### src/rtl/pipe_hazard_tracker_if.sv
// ID-stage hazard interface: decoded operand/destination info in, stall and forward selects out.
interface pipe_hazard_tracker_if #(
  parameter int REG_ADDR_W = 3,
  parameter int DEPTH      = 3,
  parameter int CNT_W      = 16
);
  localparam int FWD_W = $clog2(DEPTH + 1);

  logic                  id_valid;
  logic [REG_ADDR_W-1:0] id_rs1;
  logic                  id_rs1_used;
  logic [REG_ADDR_W-1:0] id_rs2;
  logic                  id_rs2_used;
  logic [REG_ADDR_W-1:0] id_rd;
  logic                  id_wr_en;
  logic                  id_is_load;
  logic                  kill;

  logic                  stall;
  logic [FWD_W-1:0]      fwd_a;
  logic [FWD_W-1:0]      fwd_b;
  logic                  busy;
  logic [CNT_W-1:0]      stall_cnt;

  modport master (
    output id_valid, id_rs1, id_rs1_used, id_rs2, id_rs2_used,
           id_rd, id_wr_en, id_is_load, kill,
    input  stall, fwd_a, fwd_b, busy, stall_cnt
  );

  modport slave (
    input  id_valid, id_rs1, id_rs1_used, id_rs2, id_rs2_used,
           id_rd, id_wr_en, id_is_load, kill,
    output stall, fwd_a, fwd_b, busy, stall_cnt
  );
endinterface

### src/rtl/pipe_hazard_tracker.sv
// In-flight write tracker beside ID: shadows DEPTH post-ID stages, derives load-use
// stall and per-operand forward selects (youngest producer wins).
module pipe_hazard_tracker #(
  parameter int REG_ADDR_W  = 3,
  parameter int DEPTH       = 3,
  parameter int LOAD_READY  = 1,
  parameter int ZERO_REG_EN = 1,
  parameter int CNT_W       = 16
) (
  input  logic                  clk,
  input  logic                  rst_n,
  pipe_hazard_tracker_if.slave  hz
);
  localparam int FWD_W = $clog2(DEPTH + 1);

  typedef struct packed {
    logic                  valid;
    logic [REG_ADDR_W-1:0] rd;
    logic                  wr_en;
    logic                  is_load;
  } entry_t;

  typedef struct packed {
    logic [FWD_W-1:0] sel;
    logic             ready;
  } lookup_t;

  entry_t [DEPTH-1:0] ent_q, ent_d;
  logic   [CNT_W-1:0] cnt_q, cnt_d;
  lookup_t            look_a, look_b;
  logic               stall;
  logic               busy;

  // Scan oldest to youngest so the youngest matching producer overwrites the result.
  function automatic lookup_t lookup(input entry_t [DEPTH-1:0] ents,
                                     input logic [REG_ADDR_W-1:0] src,
                                     input logic active);
    lookup_t res;
    res.sel   = '0;
    res.ready = 1'b1;
    if (active && !((ZERO_REG_EN != 0) && (src == '0))) begin
      for (int i = DEPTH - 1; i >= 0; i--) begin
        if (ents[i].valid && ents[i].wr_en && (ents[i].rd == src)) begin
          res.sel   = FWD_W'(i + 1);
          res.ready = !ents[i].is_load || (i >= LOAD_READY);
        end
      end
    end
    return res;
  endfunction

  always_comb begin
    look_a = lookup(ent_q, hz.id_rs1, hz.id_valid & hz.id_rs1_used);
    look_b = lookup(ent_q, hz.id_rs2, hz.id_valid & hz.id_rs2_used);
    // A killed instruction never waits: kill overrides any hazard.
    stall  = hz.id_valid & ~hz.kill & ~(look_a.ready & look_b.ready);
  end

  always_comb begin
    busy = 1'b0;
    for (int i = 0; i < DEPTH; i++) busy = busy | ent_q[i].valid;
  end

  always_comb begin
    // NOTE: every combinational output gets a default before any condition, so no path leaves it unassigned and no latch is inferred.
    ent_d = '0;
    cnt_d = cnt_q;
    for (int i = 1; i < DEPTH; i++) ent_d[i] = ent_q[i-1];
    if (hz.id_valid && !hz.kill && !stall) begin
      ent_d[0].valid   = 1'b1;
      ent_d[0].rd      = hz.id_rd;
      ent_d[0].wr_en   = hz.id_wr_en;
      ent_d[0].is_load = hz.id_is_load;
    end
    if (stall && (cnt_q != '1)) cnt_d = cnt_q + 1'b1;
  end

  always_ff @(posedge clk or negedge rst_n) begin
    if (!rst_n) begin
      // NOTE: the whole shadow is cleared, not only the valid bits, so a reset leaves no stale rd/is_load to chase in waveforms.
      ent_q <= '0;
      cnt_q <= '0;
    end else begin
      // NOTE: state updates are non-blocking so every flop samples pre-edge values regardless of statement order.
      ent_q <= ent_d;
      cnt_q <= cnt_d;
    end
  end

  assign hz.stall     = stall;
  assign hz.fwd_a     = look_a.sel;
  assign hz.fwd_b     = look_b.sel;
  assign hz.busy      = busy;
  assign hz.stall_cnt = cnt_q;
endmodule

### src/flat_wrapper.sv
// flat-port wrapper written by rule: the top's interface ports become plain ports
module pipe_hazard_tracker_flat 
#(
  parameter int REG_ADDR_W  = 3,
  parameter int DEPTH       = 3,
  parameter int LOAD_READY  = 1,
  parameter int ZERO_REG_EN = 1,
  parameter int CNT_W       = 16
)
  (clk, rst_n, hz_id_valid, hz_id_rs1, hz_id_rs1_used, hz_id_rs2, hz_id_rs2_used, hz_id_rd, hz_id_wr_en, hz_id_is_load, hz_kill, hz_stall, hz_fwd_a, hz_fwd_b, hz_busy, hz_stall_cnt);
  pipe_hazard_tracker_if #(.REG_ADDR_W(REG_ADDR_W), .DEPTH(DEPTH), .CNT_W(CNT_W)) hz_i ();
  input  logic clk;
  input  logic rst_n;
  input wire logic [$bits(hz_i.id_valid)-1:0] hz_id_valid;
  input wire logic [$bits(hz_i.id_rs1)-1:0] hz_id_rs1;
  input wire logic [$bits(hz_i.id_rs1_used)-1:0] hz_id_rs1_used;
  input wire logic [$bits(hz_i.id_rs2)-1:0] hz_id_rs2;
  input wire logic [$bits(hz_i.id_rs2_used)-1:0] hz_id_rs2_used;
  input wire logic [$bits(hz_i.id_rd)-1:0] hz_id_rd;
  input wire logic [$bits(hz_i.id_wr_en)-1:0] hz_id_wr_en;
  input wire logic [$bits(hz_i.id_is_load)-1:0] hz_id_is_load;
  input wire logic [$bits(hz_i.kill)-1:0] hz_kill;
  output wire logic [$bits(hz_i.stall)-1:0] hz_stall;
  output wire logic [$bits(hz_i.fwd_a)-1:0] hz_fwd_a;
  output wire logic [$bits(hz_i.fwd_b)-1:0] hz_fwd_b;
  output wire logic [$bits(hz_i.busy)-1:0] hz_busy;
  output wire logic [$bits(hz_i.stall_cnt)-1:0] hz_stall_cnt;
  assign hz_i.id_valid = hz_id_valid;
  assign hz_i.id_rs1 = hz_id_rs1;
  assign hz_i.id_rs1_used = hz_id_rs1_used;
  assign hz_i.id_rs2 = hz_id_rs2;
  assign hz_i.id_rs2_used = hz_id_rs2_used;
  assign hz_i.id_rd = hz_id_rd;
  assign hz_i.id_wr_en = hz_id_wr_en;
  assign hz_i.id_is_load = hz_id_is_load;
  assign hz_i.kill = hz_kill;
  assign hz_stall = hz_i.stall;
  assign hz_fwd_a = hz_i.fwd_a;
  assign hz_fwd_b = hz_i.fwd_b;
  assign hz_busy = hz_i.busy;
  assign hz_stall_cnt = hz_i.stall_cnt;
  pipe_hazard_tracker #(.REG_ADDR_W(REG_ADDR_W), .DEPTH(DEPTH), .LOAD_READY(LOAD_READY), .ZERO_REG_EN(ZERO_REG_EN), .CNT_W(CNT_W)) u_core (.clk(clk), .rst_n(rst_n), .hz(hz_i));
endmodule
### config.mk
export PLATFORM = ihp-sg13g2
export DESIGN_NAME = pipe_hazard_tracker_flat
export DESIGN_NICKNAME = d
export VERILOG_FILES = /design/src/rtl/pipe_hazard_tracker_if.sv /design/src/rtl/pipe_hazard_tracker.sv /design/src/flat_wrapper.sv
export SDC_FILE = /design/constraint.sdc
export NUM_CORES = 1
export LEC_CHECK = 0
export ABC_AREA = 0
export BUFFER_PORTS_ARGS = -buffer_cell sg13g2_buf_1
export CORE_MARGIN = 18
export CORE_UTILIZATION = 58
export DETAILED_ROUTE_END_ITERATION = 12
export PLACE_DENSITY_LB_ADDON = 0.12
export SLEW_MARGIN = 20
export SYNTH_ARGS = -nofsm -noshare
export SYNTH_HDL_FRONTEND = slang
export SYNTH_SLANG_ARGS = --single-unit
### constraint.sdc
create_clock -name clk -period 3.6 [get_ports clk]
set_input_delay 0.36 -clock clk [delete_from_list [all_inputs] [get_ports clk]]
set_output_delay 0.36 -clock clk [all_outputs]
set_load 0.02 [all_outputs]
==> results_dict.tcl, run 1 <==
set metrics [dict create \
    cts_resized 0 \
    cp_max_fo 8 \
    taps 0 \
    grt_pass1_wl_um 7580 \
    clk_latency_ps 210 \
    grt_usage 0.0627 \
    synth.net_count 167 \
    p_sw_frac 0.141 \
    placementRows 18 \
    timing.fmax_mhz 626 \
    first_global_vias 1240 \
    wl_metal2_um 2710 \
    syn_inst 150 \
    critPathMaxStageDelay_ps 230 \
    syn-cell-area_mm2 0.00292 \
    path_class "in -> reg" \
    drc 0 \
    ctsHtreeMaxLevel 3 \
    post-route-period-util 0.444 \
    outcome "complete, no violations" \
    final_cell_mix "buf_1 (45), dfrbpq_1 (32), xor2_1 (20)" \
    yosys.cell_types.count 27 \
    boundaryPins 39 \
    p_clk_frac 0.242 \
    r2r_end "u_core.hz.stall_cnt[9]" \
    dpl.hpwl_um 3880 \
    routed_wirelength_um 4740 \
    slowest_stage "nor4_2" \
    r2r-start "u_core.ent_d[8]" \
    report.final.slew_viol_count 0 \
    finClkSkew_ps 3.38 \
    seqPwrFrac 0.713 \
    maxCapViolCount 0 \
    cp_common_cell "buf_1" \
    grt_max_degree 9 \
    syn2layout_area_growth_pct 12.3 \
    vias 1160 \
    ys_warn_count 1 \
    drive_gt1_frac 0.0750 \
    final.setup.tns_ps 0 \
    nFillCells 220 \
    path_cells "buf_1 -> xor2_1 -> nor4_2 -> a22oi_1 -> buf_1 -> buf_1 -> nor4_1 -> xor2_1" \
    fp.dieArea_mm2 0.0114 \
    cts_setup_buffers 0 \
    power_switching_mw 0.0959 \
    final_antenna_net_count 0 \
    vias_per_cell 5.80 \
    fp.dieW_um 107 \
    cp-start-kind "input port" \
    end_kind "register" \
    combPwrFrac 0.045 \
    first_pass_iters 4 \
    hp-class "reg -> reg" \
    timing.final.ws_setup_ps 2000 \
    min-delay-start "u_core.ent_d[13]" \
    portBuffers 38 \
    vdd_drop_max_mv 1.65 \
    wl_metal4_um 99 \
    die_h_um 107 \
    place_congestion 0.520 \
    final_common_cell "buf_1" \
    p_int_mw 0.586 \
    power_leakage_nw 112 \
    timing.final.crit_period_ps 1600 \
    initial_core_util 0.609 \
    clkSlewWorstSetupHoldPaths_ps 40 \
    slew_headroom 0.881 \
    numCtsBuffers 9 \
    hold_end "u_core.ent_q[13]" \
    ys_ff_latch 32 \
    r2r_cells 7 \
    cts_tree "done" \
    hold_viol 0 \
    diodes 0 \
    pre_cts_ws_ps 1780 \
    whs_path_depth 0 \
    core-area_mm2 0.00480 \
    regToRegSetupSlack_ps 2060 \
    power_density_mw_per_mm2 208 \
    cts_sinks 32 \
    syn_area_per_cell_um2 19.5 \
    clk_root_buffer_cell "buf_4" \
    wire_per_inst_um 23.7 \
    drt_iter0_drc 38 \
    overflow 0 \
    antenna_found_initial 0 \
    max-clock-path-buffers 2 \
    postCtsHoldBufs 0 \
    metal3WireLength_um 1940 \
    synth-seq-area-share 0.536 \
    finalSetupViolCount 0 \
    drv_fanout 0 \
    rsz0062_at_grt "no" \
    fin_nets 219 \
    critical_path_required_ps 3690 \
    worst_pin_slew_ps 297 \
    arrival_ps 1680 \
]
-- power by group through the flow --
stage               logic, mW  registers, mW  clock network (mW)
floorplan              0.0145          0.491                   0
global placement       0.0293          0.491                   0
detailed placement     0.0309          0.491                   0
CTS                    0.0311          0.486               0.168
global route           0.0341          0.487               0.185
finish                 0.0308          0.486               0.165
-- logic make-up (layout without fill, tap and decap cells) --
kind of cell | count (synthesis) | count (layout) | synth area share
buffers and inverters | 17 | 67 | 0.0577
XOR/XNOR | 31 | 31 | 0.154
AND/OR/NAND/NOR | 62 | 62 | 0.219
multiplexers | 2 | 2 | 0.0124
AO/OA/AOI/OAI | 6 | 6 | 0.0211
flip-flops | 32 | 32 | 0.536
-- worst max-delay path by stage --
stage / startpoint / end / slack, ps / cells past startpoint
6_report: hz_id_rs1[1] / u_core.hz.stall_cnt[9] / 2000 / 8
5_1_grt: hz_id_rs1[1] / u_core.hz.stall_cnt[14] / 1910 / 8
4_1_cts: hz_id_rs1[1] / u_core.hz.stall_cnt[9] / 2000 / 8
3_5_place_dp: hz_id_rs1[1] / u_core.hz.stall_cnt[9] / 1780 / 8
3_3_place_gp: hz_id_rs1[1] / u_core.hz.stall_cnt[9] / 1860 / 8
2_1_floorplan: hz_id_rs1[1] / hz_stall / 2210 / 6
-- per-stage QoR --
step	total power, mW	utilization	cell area, µm²	cells	hold slack [ps]
finish	0.682	0.684	3280	200	203
global route	0.706	0.684	3280	200	213
CTS	0.686	0.684	3280	200	205
detailed placement	0.522	0.656	3150	191	197
global placement	0.520	0.656	3150	191	196
floorplan	0.506	-	2920	150	192
-- synthesized netlist by cell type --
master / instances / area [µm²]
a21o_1: 1 / 12.7
a21oi_1: 2 / 18.1
a22oi_1: 2 / 21.7
and2_1: 1 / 9.07
and3_1: 2 / 25.4
and4_1: 1 / 14.5
buf_16: 1 / 45.4
buf_4: 2 / 29.0
buf_8: 1 / 23.6
dfrbpq_1: 32 / 1570
inv_1: 13 / 70.8
mux2_1: 2 / 36.3
nand2_1: 8 / 58.1
nand2b_1: 2 / 18.1
nand3_1: 3 / 27.2
nand4_1: 4 / 43.5
nor2_1: 10 / 72.6
nor2b_1: 4 / 36.3
nor3_1: 10 / 90.7
nor4_1: 7 / 76.2
nor4_2: 5 / 109
o21ai_1: 1 / 9.07
or2_1: 1 / 9.07
or2_2: 1 / 10.9
or3_1: 3 / 38.1
xnor2_1: 11 / 160
xor2_1: 20 / 290
-- critical path: cells and delay by family --
| family | cells | cell delay (ps) |
|---|---|---|
| xor+xnor | 2 | 270 |
| simple gates | 2 | 440 |
| compound gates | 1 | 160 |
| buf+inv | 3 | 450 |
-- layer usage --
metal	GRT usage	part of all wire	vias to the layer above
Metal3	0.0955	0.41	17
Metal4	0	0.021	0
Metal1	-	-	636
Metal5	0	0	-
Metal2	0.164	0.57	507
-- final cells by class --
class | instances | area (µm²) | share of cell area
multi-input combinational | 101 | 1190 | 0.362
timing repair buffer | 45 | 327 | 0.0995
inverter | 13 | 70.8 | 0.0216
clock buffer | 9 | 131 | 0.0398
sequential | 32 | 1570 | 0.478
-- sequential cells by signal, indices dropped and copies added, names as in the netlist --
| signal | cells |
|---|---|
| u_core.ent_d | 11 |
| u_core.hz.stall_cnt | 16 |
| u_core.ent_q | 5 |
(Power assumes the default switching activity.)
==> run 2: changes to the inputs <==
ABC_AREA = 1   (was 0)
CORE_UTILIZATION = 49   (was 58)
clock period = 1.4 ns   (was 3.6 ns; I/O delays follow)
==> run 2 against run 1 <==
  * Largest cell class unchanged
  * Critical path type is now reg -> out
  * Clock power increased to 3.0 times the previous value
  * Global-route usage increased by 0.31 points
  * The flow now finishes with violations (negative setup slack)
  * Sequential cell count unchanged
  * Cell count increased by 55%
  * Synthesized cell count increased by 31%
  * Count of clock-buffer cells in the layout increased by 6
==> results_dict.tcl, run 2 <==
set metrics [dict create \
    final_cell_mix "buf_1 (93), nand2_2 (29), dfrbpq_1 (25)" \
    clk_root_buffer_cell "buf_4" \
    final_util 0.703 \
    finalInstanceArea_mm2 0.00418 \
    grt_pass1_wl_um 9500 \
    fin_nets 322 \
    vias_per_cell 5.08 \
    first_global_vias 1569 \
    numCtsBuffers 9 \
    vias 1571 \
    ys_ff_latch 32 \
    first_pass_iters 4 \
    drv_fanout 0 \
    overflow 0 \
    syn2layout_area_growth_pct 36.7 \
    cts_tree "done" \
    place_congestion 0.487 \
    vdd_drop_max_mv 5.55 \
    largest_reg_flops 16 \
    diodes 0 \
    placed_cell_area_mm2 0.00351 \
    ctsHtreeMaxLevel 3 \
    finClkSkew_ps 2.79 \
    power_density_mw_per_mm2 437 \
    boundaryPins 39 \
    syn-cell-area_mm2 0.00306 \
    hp-class "in -> reg" \
    slew_headroom 0.905 \
    whs_path_depth 2 \
    cts_sinks 32 \
    seqPwrFrac 0.687 \
    yosys.cell_types.count 22 \
    fp.dieW_um 115 \
    hold_viol 0 \
    final_common_cell "buf_1" \
    synth_commonest_cells "nand2_1 (35), dfrbpq_1 (32), inv_1 (21)" \
    clkSlewWorstSetupHoldPaths_ps 40 \
    drive_gt1_frac 0.227 \
    outcome "complete, but fails checks" \
    p_clk_frac 0.272 \
    ys_warn_count 1 \
    violations "negative setup slack" \
    rsz0062_at_grt "yes" \
    path_class "reg -> out" \
    report.final.slew_viol_count 0 \
    taps 0 \
    drc 0 \
    r2r_end "u_core.hz.stall_cnt[8]" \
    synth.area.top_cells "dfrbpq_1 (51%), nand2_1 (8.3%), nand3_1 (5.0%)" \
    grt_usage 0.0658 \
    routed_wirelength_um 6140 \
    end_kind "output port" \
    arrival_ps 1400 \
    initial_core_util 0.514 \
    finalSetupViolCount 15 \
    wire_per_inst_um 19.9 \
    maxCapViolCount 0 \
    grt_max_degree 9 \
    post-route-period-util 1.10 \
    timing.final.crit_period_ps 1540 \
    synth_top_area_cell "dfrbpq_1" \
    r2r_cells 15 \
    power_leakage_nw 133 \
    critical_path_required_ps 1260 \
    timing.final.ws_setup_ps -136 \
    dpl.hpwl_um 4460 \
    r2r-start "u_core.hz.stall_cnt[1]" \
    synth_ff_type "dfrbpq_1" \
    max-clock-path-buffers 2 \
    postCtsHoldBufs 0 \
    die_h_um 115 \
    worst_pin_slew_ps 237 \
    drt_iter0_drc 54 \
    antenna_found_initial 0 \
    final_antenna_net_count 0 \
    syn_area_per_cell_um2 15.6 \
    power_switching_mw 0.266 \
    combPwrFrac 0.042 \
    synth.net_count 213 \
    syn_inst 196 \
    synth-seq-area-share 0.512 \
    whs_ps 69.0 \
    synth_top_area_share 0.512 \
    min-delay-start "hz_id_is_load" \
    clk_latency_ps 210 \
    core-area_mm2 0.00595 \
    yosysMostFrequentCell "nand2_1" \
    p_int_mw 1.56 \
    cp_max_fo 2 \
    portBuffers 38 \
    hold_end "u_core.ent_d[6]" \
    p_sw_frac 0.145 \
    timing.fmax_mhz 651 \
    fp.dieArea_mm2 0.0132 \
    placementRows 20 \
    cp-start-kind "register" \
    regToRegSetupSlack_ps -90 \
]
run 2: changes by cell type after synthesis, sizes merged, moves of 4 or more:
cell,before,now
nor2b,4,12
nand3,3,17
inv,13,21
xor2,20,10
xnor2,11,7
o21ai,1,7
nor2,10,16
nor4,12,4
nand2,8,47
run 2: per-layer routing:
layer   up-vias  part of all wire  global-route usage  wire length [µm]
Metal4        0             0.021                   0               126
Metal1      883                 -                   -                 -
Metal5        -                 0                   0                 0
Metal2      668              0.59               0.178              3630
Metal3       20              0.39              0.0951              2380
run 2: through the flow:
stage	worst slack [ps]	std cells	power (mW)	TNS [ps]
4_1_cts	-60.7	284	1.84	-750
2_1_floorplan	-306	196	1.30	-4130
3_3_place_gp	-60.0	257	1.34	-694
3_5_place_dp	-91.2	257	1.34	-982
5_1_grt	-279	309	1.90	-3910
6_report	-136	309	1.83	-737
run 2: worst max-delay path: stages, from the launching register on:
cell and delay [ps]:
dfrbpq_2 200, buf_1 70, buf_1 70, buf_1 60
buf_1 70, buf_1 70, buf_1 60, buf_1 60
buf_1 70, buf_1 70, buf_1 60, buf_1 60
buf_1 60, buf_1 90, buf_2 120
run 2: repair_timing:
action                     4_1_cts  5_1_grt
setup endpoints to repair       16       17
setup buffers                   14       25
gates resized for setup         23       24
pin swaps                        6        8
run 2: how the worst max path moves through the flow:
stage	startpoint	to	slack, ps	depth (start not counted)
after global placement	u_core.hz.stall_cnt[1]	u_core.hz.stall_cnt[13]	-60	11
after detailed placement	u_core.hz.stall_cnt[1]	u_core.hz.stall_cnt[1]	-90	11
after global routing	u_core.hz.stall_cnt[3]	hz_stall_cnt[3]	-280	14
final	u_core.hz.stall_cnt[3]	hz_stall_cnt[3]	-140	14
after floorplan	u_core.hz.stall_cnt[0]	u_core.hz.stall_cnt[4]	-310	11
after CTS	u_core.hz.stall_cnt[0]	u_core.hz.stall_cnt[9]	-60	11
run 2: final cells by class:
| type | count | area [µm²] |
|---|---|---|
| clock buffers | 15 | 174 |
| inverters | 21 | 129 |
| repair buffers | 101 | 878 |
| fillers | 294 | 1770 |
| multi-input cells | 140 | 1420 |
| flip-flops and latches | 32 | 1580 |
run 2: logic make-up after synthesis:
group / count (synthesis) / share of synthesized area
buffers and inverters: 24 / 0.0504
AO/OA/AOI/OAI: 11 / 0.0338
AND/OR/NAND/NOR: 112 / 0.323
XOR/XNOR: 17 / 0.0806
flip-flops: 32 / 0.512
run 2: power by group through the flow:
stage / combinational [mW] / sequential [mW] / clock (mW)
global route: 0.0860 / 1.26 / 0.556
finish: 0.0764 / 1.26 / 0.497
floorplan: 0.0346 / 1.27 / 0
detailed placement: 0.0737 / 1.27 / 0
CTS: 0.0747 / 1.26 / 0.510
global placement: 0.0733 / 1.27 / 0
==> run 3: changes to the inputs <==
--- a/config.mk
+++ b/config.mk
@@ -11,2 +11,3 @@
 export CORE_UTILIZATION = 49
+export CTS_CLUSTER_SIZE = 6
 export DETAILED_ROUTE_END_ITERATION = 12
==> constraint.sdc (replaced) <==
create_clock -name clk -period 1.4 [get_ports clk]
set_input_delay 0.07 -clock clk [delete_from_list [all_inputs] [get_ports clk]]
set_output_delay 0.07 -clock clk [all_outputs]
set_load 0.02 [all_outputs]
==> run 3 against run 2 <==
  * The run still ends with negative setup slack unresolved
  * Utilization shrank 3.8 points
  * Sequential power is essentially flat
  * Sequential cell count is the same
  * Power grew 1.5%
  * Sequential share of layout area grew 2.0 points
  * Global-route usage is essentially flat
  * First-iteration DRC count shrank 7.4%
  * Largest power group unchanged
==> results_dict.tcl, run 3 (synthesis results as in run 2) <==
set metrics [dict create \
    ctsHtreeMaxLevel 3 \
    worst-path-stages 12 \
    post-route-period-util 1.08 \
    top_layer "Metal5" \
    portBuffers 38 \
    report.final.slew_viol_count 0 \
    final_common_cell "buf_1" \
    finalInstanceArea_mm2 0.00396 \
    whs_path_depth 4 \
    drv_fanout 0 \
    antenna_found_initial 0 \
    wire_per_inst_um 20.6 \
    grt_pass1_wl_um 9430 \
    timing.final.ws_setup_ps -116 \
    drt_iter0_drc 50 \
    drive_gt1_frac 0.181 \
    cts_tree "done" \
    die_h_um 115 \
    final.setup.tns_ps -1300 \
    register_area_mm2 0.00157 \
    critical-path-top-delay-family "simple AND/OR/NAND/NOR gates" \
    timing.final.crit_period_ps 1520 \
    worst_pin_slew_ps 243 \
    numCtsBuffers 9 \
    clkSlewWorstSetupHoldPaths_ps 40 \
    hold_viol 0 \
    final_cell_mix "buf_1 (70), dfrbpq_1 (28), nand2_1 (25)" \
    cp-start-kind "register" \
    metal3WireLength_um 2320 \
    fin_nets 299 \
    cp_max_fo 7 \
    first_global_vias 1566 \
    cp_common_cell "nand2_2" \
    r2r_end "u_core.hz.stall_cnt[4]" \
    outcome "complete, but fails checks" \
    vias 1528 \
    diodes 0 \
    timing.fmax_mhz 660 \
    vdd_drop_max_mv 2.15 \
    grt_max_degree 9 \
    critical_path_required_ps 1500 \
    path_cells "nand2_2 -> nor3_2 -> nand4_1 -> nor3_2 -> nand3_1 -> nor3_2 -> nand3_1 -> buf_1 -> nand2_2 -> buf_8 -> nand2_2 -> nand2_2" \
    violations "negative setup slack" \
    maxCapViolCount 0 \
    critPathBufInv 2 \
    taps 0 \
    slowest_stage "dfrbpq_2" \
    wl_metal2_um 3480 \
    fp.dieArea_mm2 0.0132 \
    clk_latency_ps 220 \
    largest_reg_flops 16 \
    boundaryPins 39 \
    overflow 0 \
    critPathLaunch "u_core.hz.stall_cnt[0]" \
    initial_core_util 0.514 \
    core-area_mm2 0.00595 \
    finalSetupViolCount 16 \
    slew_headroom 0.903 \
    instances_no_fill 287 \
    first_pass_iters 4 \
    r2r_cells 12 \
    hp-class "in -> reg" \
    arrival_ps 1620 \
    routed_wirelength_um 5910 \
    fp.dieW_um 115 \
    r2r-start "u_core.hz.stall_cnt[0]" \
    pre_cts_ws_ps -79.5 \
    wl_metal4_um 86 \
    regToRegSetupSlack_ps -120 \
    hold_end "u_core.ent_d[11]" \
    multi_input_comb_area_mm2 0.00139 \
    drc 0 \
    grt_usage 0.0655 \
    min-delay-start "hz_kill" \
    finClkSkew_ps 4.60 \
    critPathMaxStageDelay_ps 190 \
    power_density_mw_per_mm2 469 \
    end_kind "register" \
    nFillCells 315 \
    syn2layout_area_growth_pct 29.3 \
    max-clock-path-buffers 2 \
    cts_sinks 32 \
    placed_cell_area_mm2 0.00351 \
    final_antenna_net_count 0 \
    rsz0062_at_grt "yes" \
    placementRows 20 \
    dpl.hpwl_um 4490 \
    power_leakage_nw 143 \
    placed_cells 258 \
    path_class "reg -> reg" \
    vias_per_cell 5.32 \
    clk_root_buffer_cell "buf_4" \
    place_congestion 0.488 \
]
run 3: worst max-delay path by stage:
stage                                    to  slack, ps
global route         u_core.hz.stall_cnt[4]       -310
global placement    u_core.hz.stall_cnt[12]        -50
CTS                  u_core.hz.stall_cnt[9]        -70
finish               u_core.hz.stall_cnt[4]       -120
detailed placement  u_core.hz.stall_cnt[13]        -80
floorplan            u_core.hz.stall_cnt[4]       -310
run 3: worst min-delay path, cell delays in order:
cell     delay, ps
buf_1           50
nor2_1          50
nand2_1        110
inv_1           50
run 3: metal layers:
| layer | vias up | track usage |
|---|---|---|
| Metal1 | 840 | - |
| Metal5 | - | 0 |
| Metal2 | 655 | 0.175 |
| Metal4 | 6 | 0 |
| Metal3 | 27 | 0.0965 |
run 3: repair_timing:
item,CTS,global route
hold buffers,2,3
setup buffers,6,3
endpoints found under the setup margin,17,17
resized for setup,17,9
pin swaps,0,1
hold endpoints to repair,2,3
run 3: area by class of cell:
cell class / instances / share of cell area
multi-input combinational: 140 / 0.350
sequential: 32 / 0.398
clock buffer: 16 / 0.0458
timing repair buffer: 78 / 0.176
inverter: 21 / 0.0298
run 3: per-stage QoR:
stage           util  hold WS (ps)  power [mW]
6_report       0.665           135        1.86
4_1_cts        0.649          6.40        1.86
5_1_grt        0.665           141        1.92
3_3_place_gp   0.591           195        1.34
3_5_place_dp   0.591           198        1.34
2_1_floorplan      -           160        1.30
run 3: power by group:
part           internal, mW  total [mW]  switching [mW]
clock network         0.291       0.517           0.226
registers              1.25        1.25         0.00752
logic                0.0412      0.0856          0.0444
total                  1.58        1.86           0.278
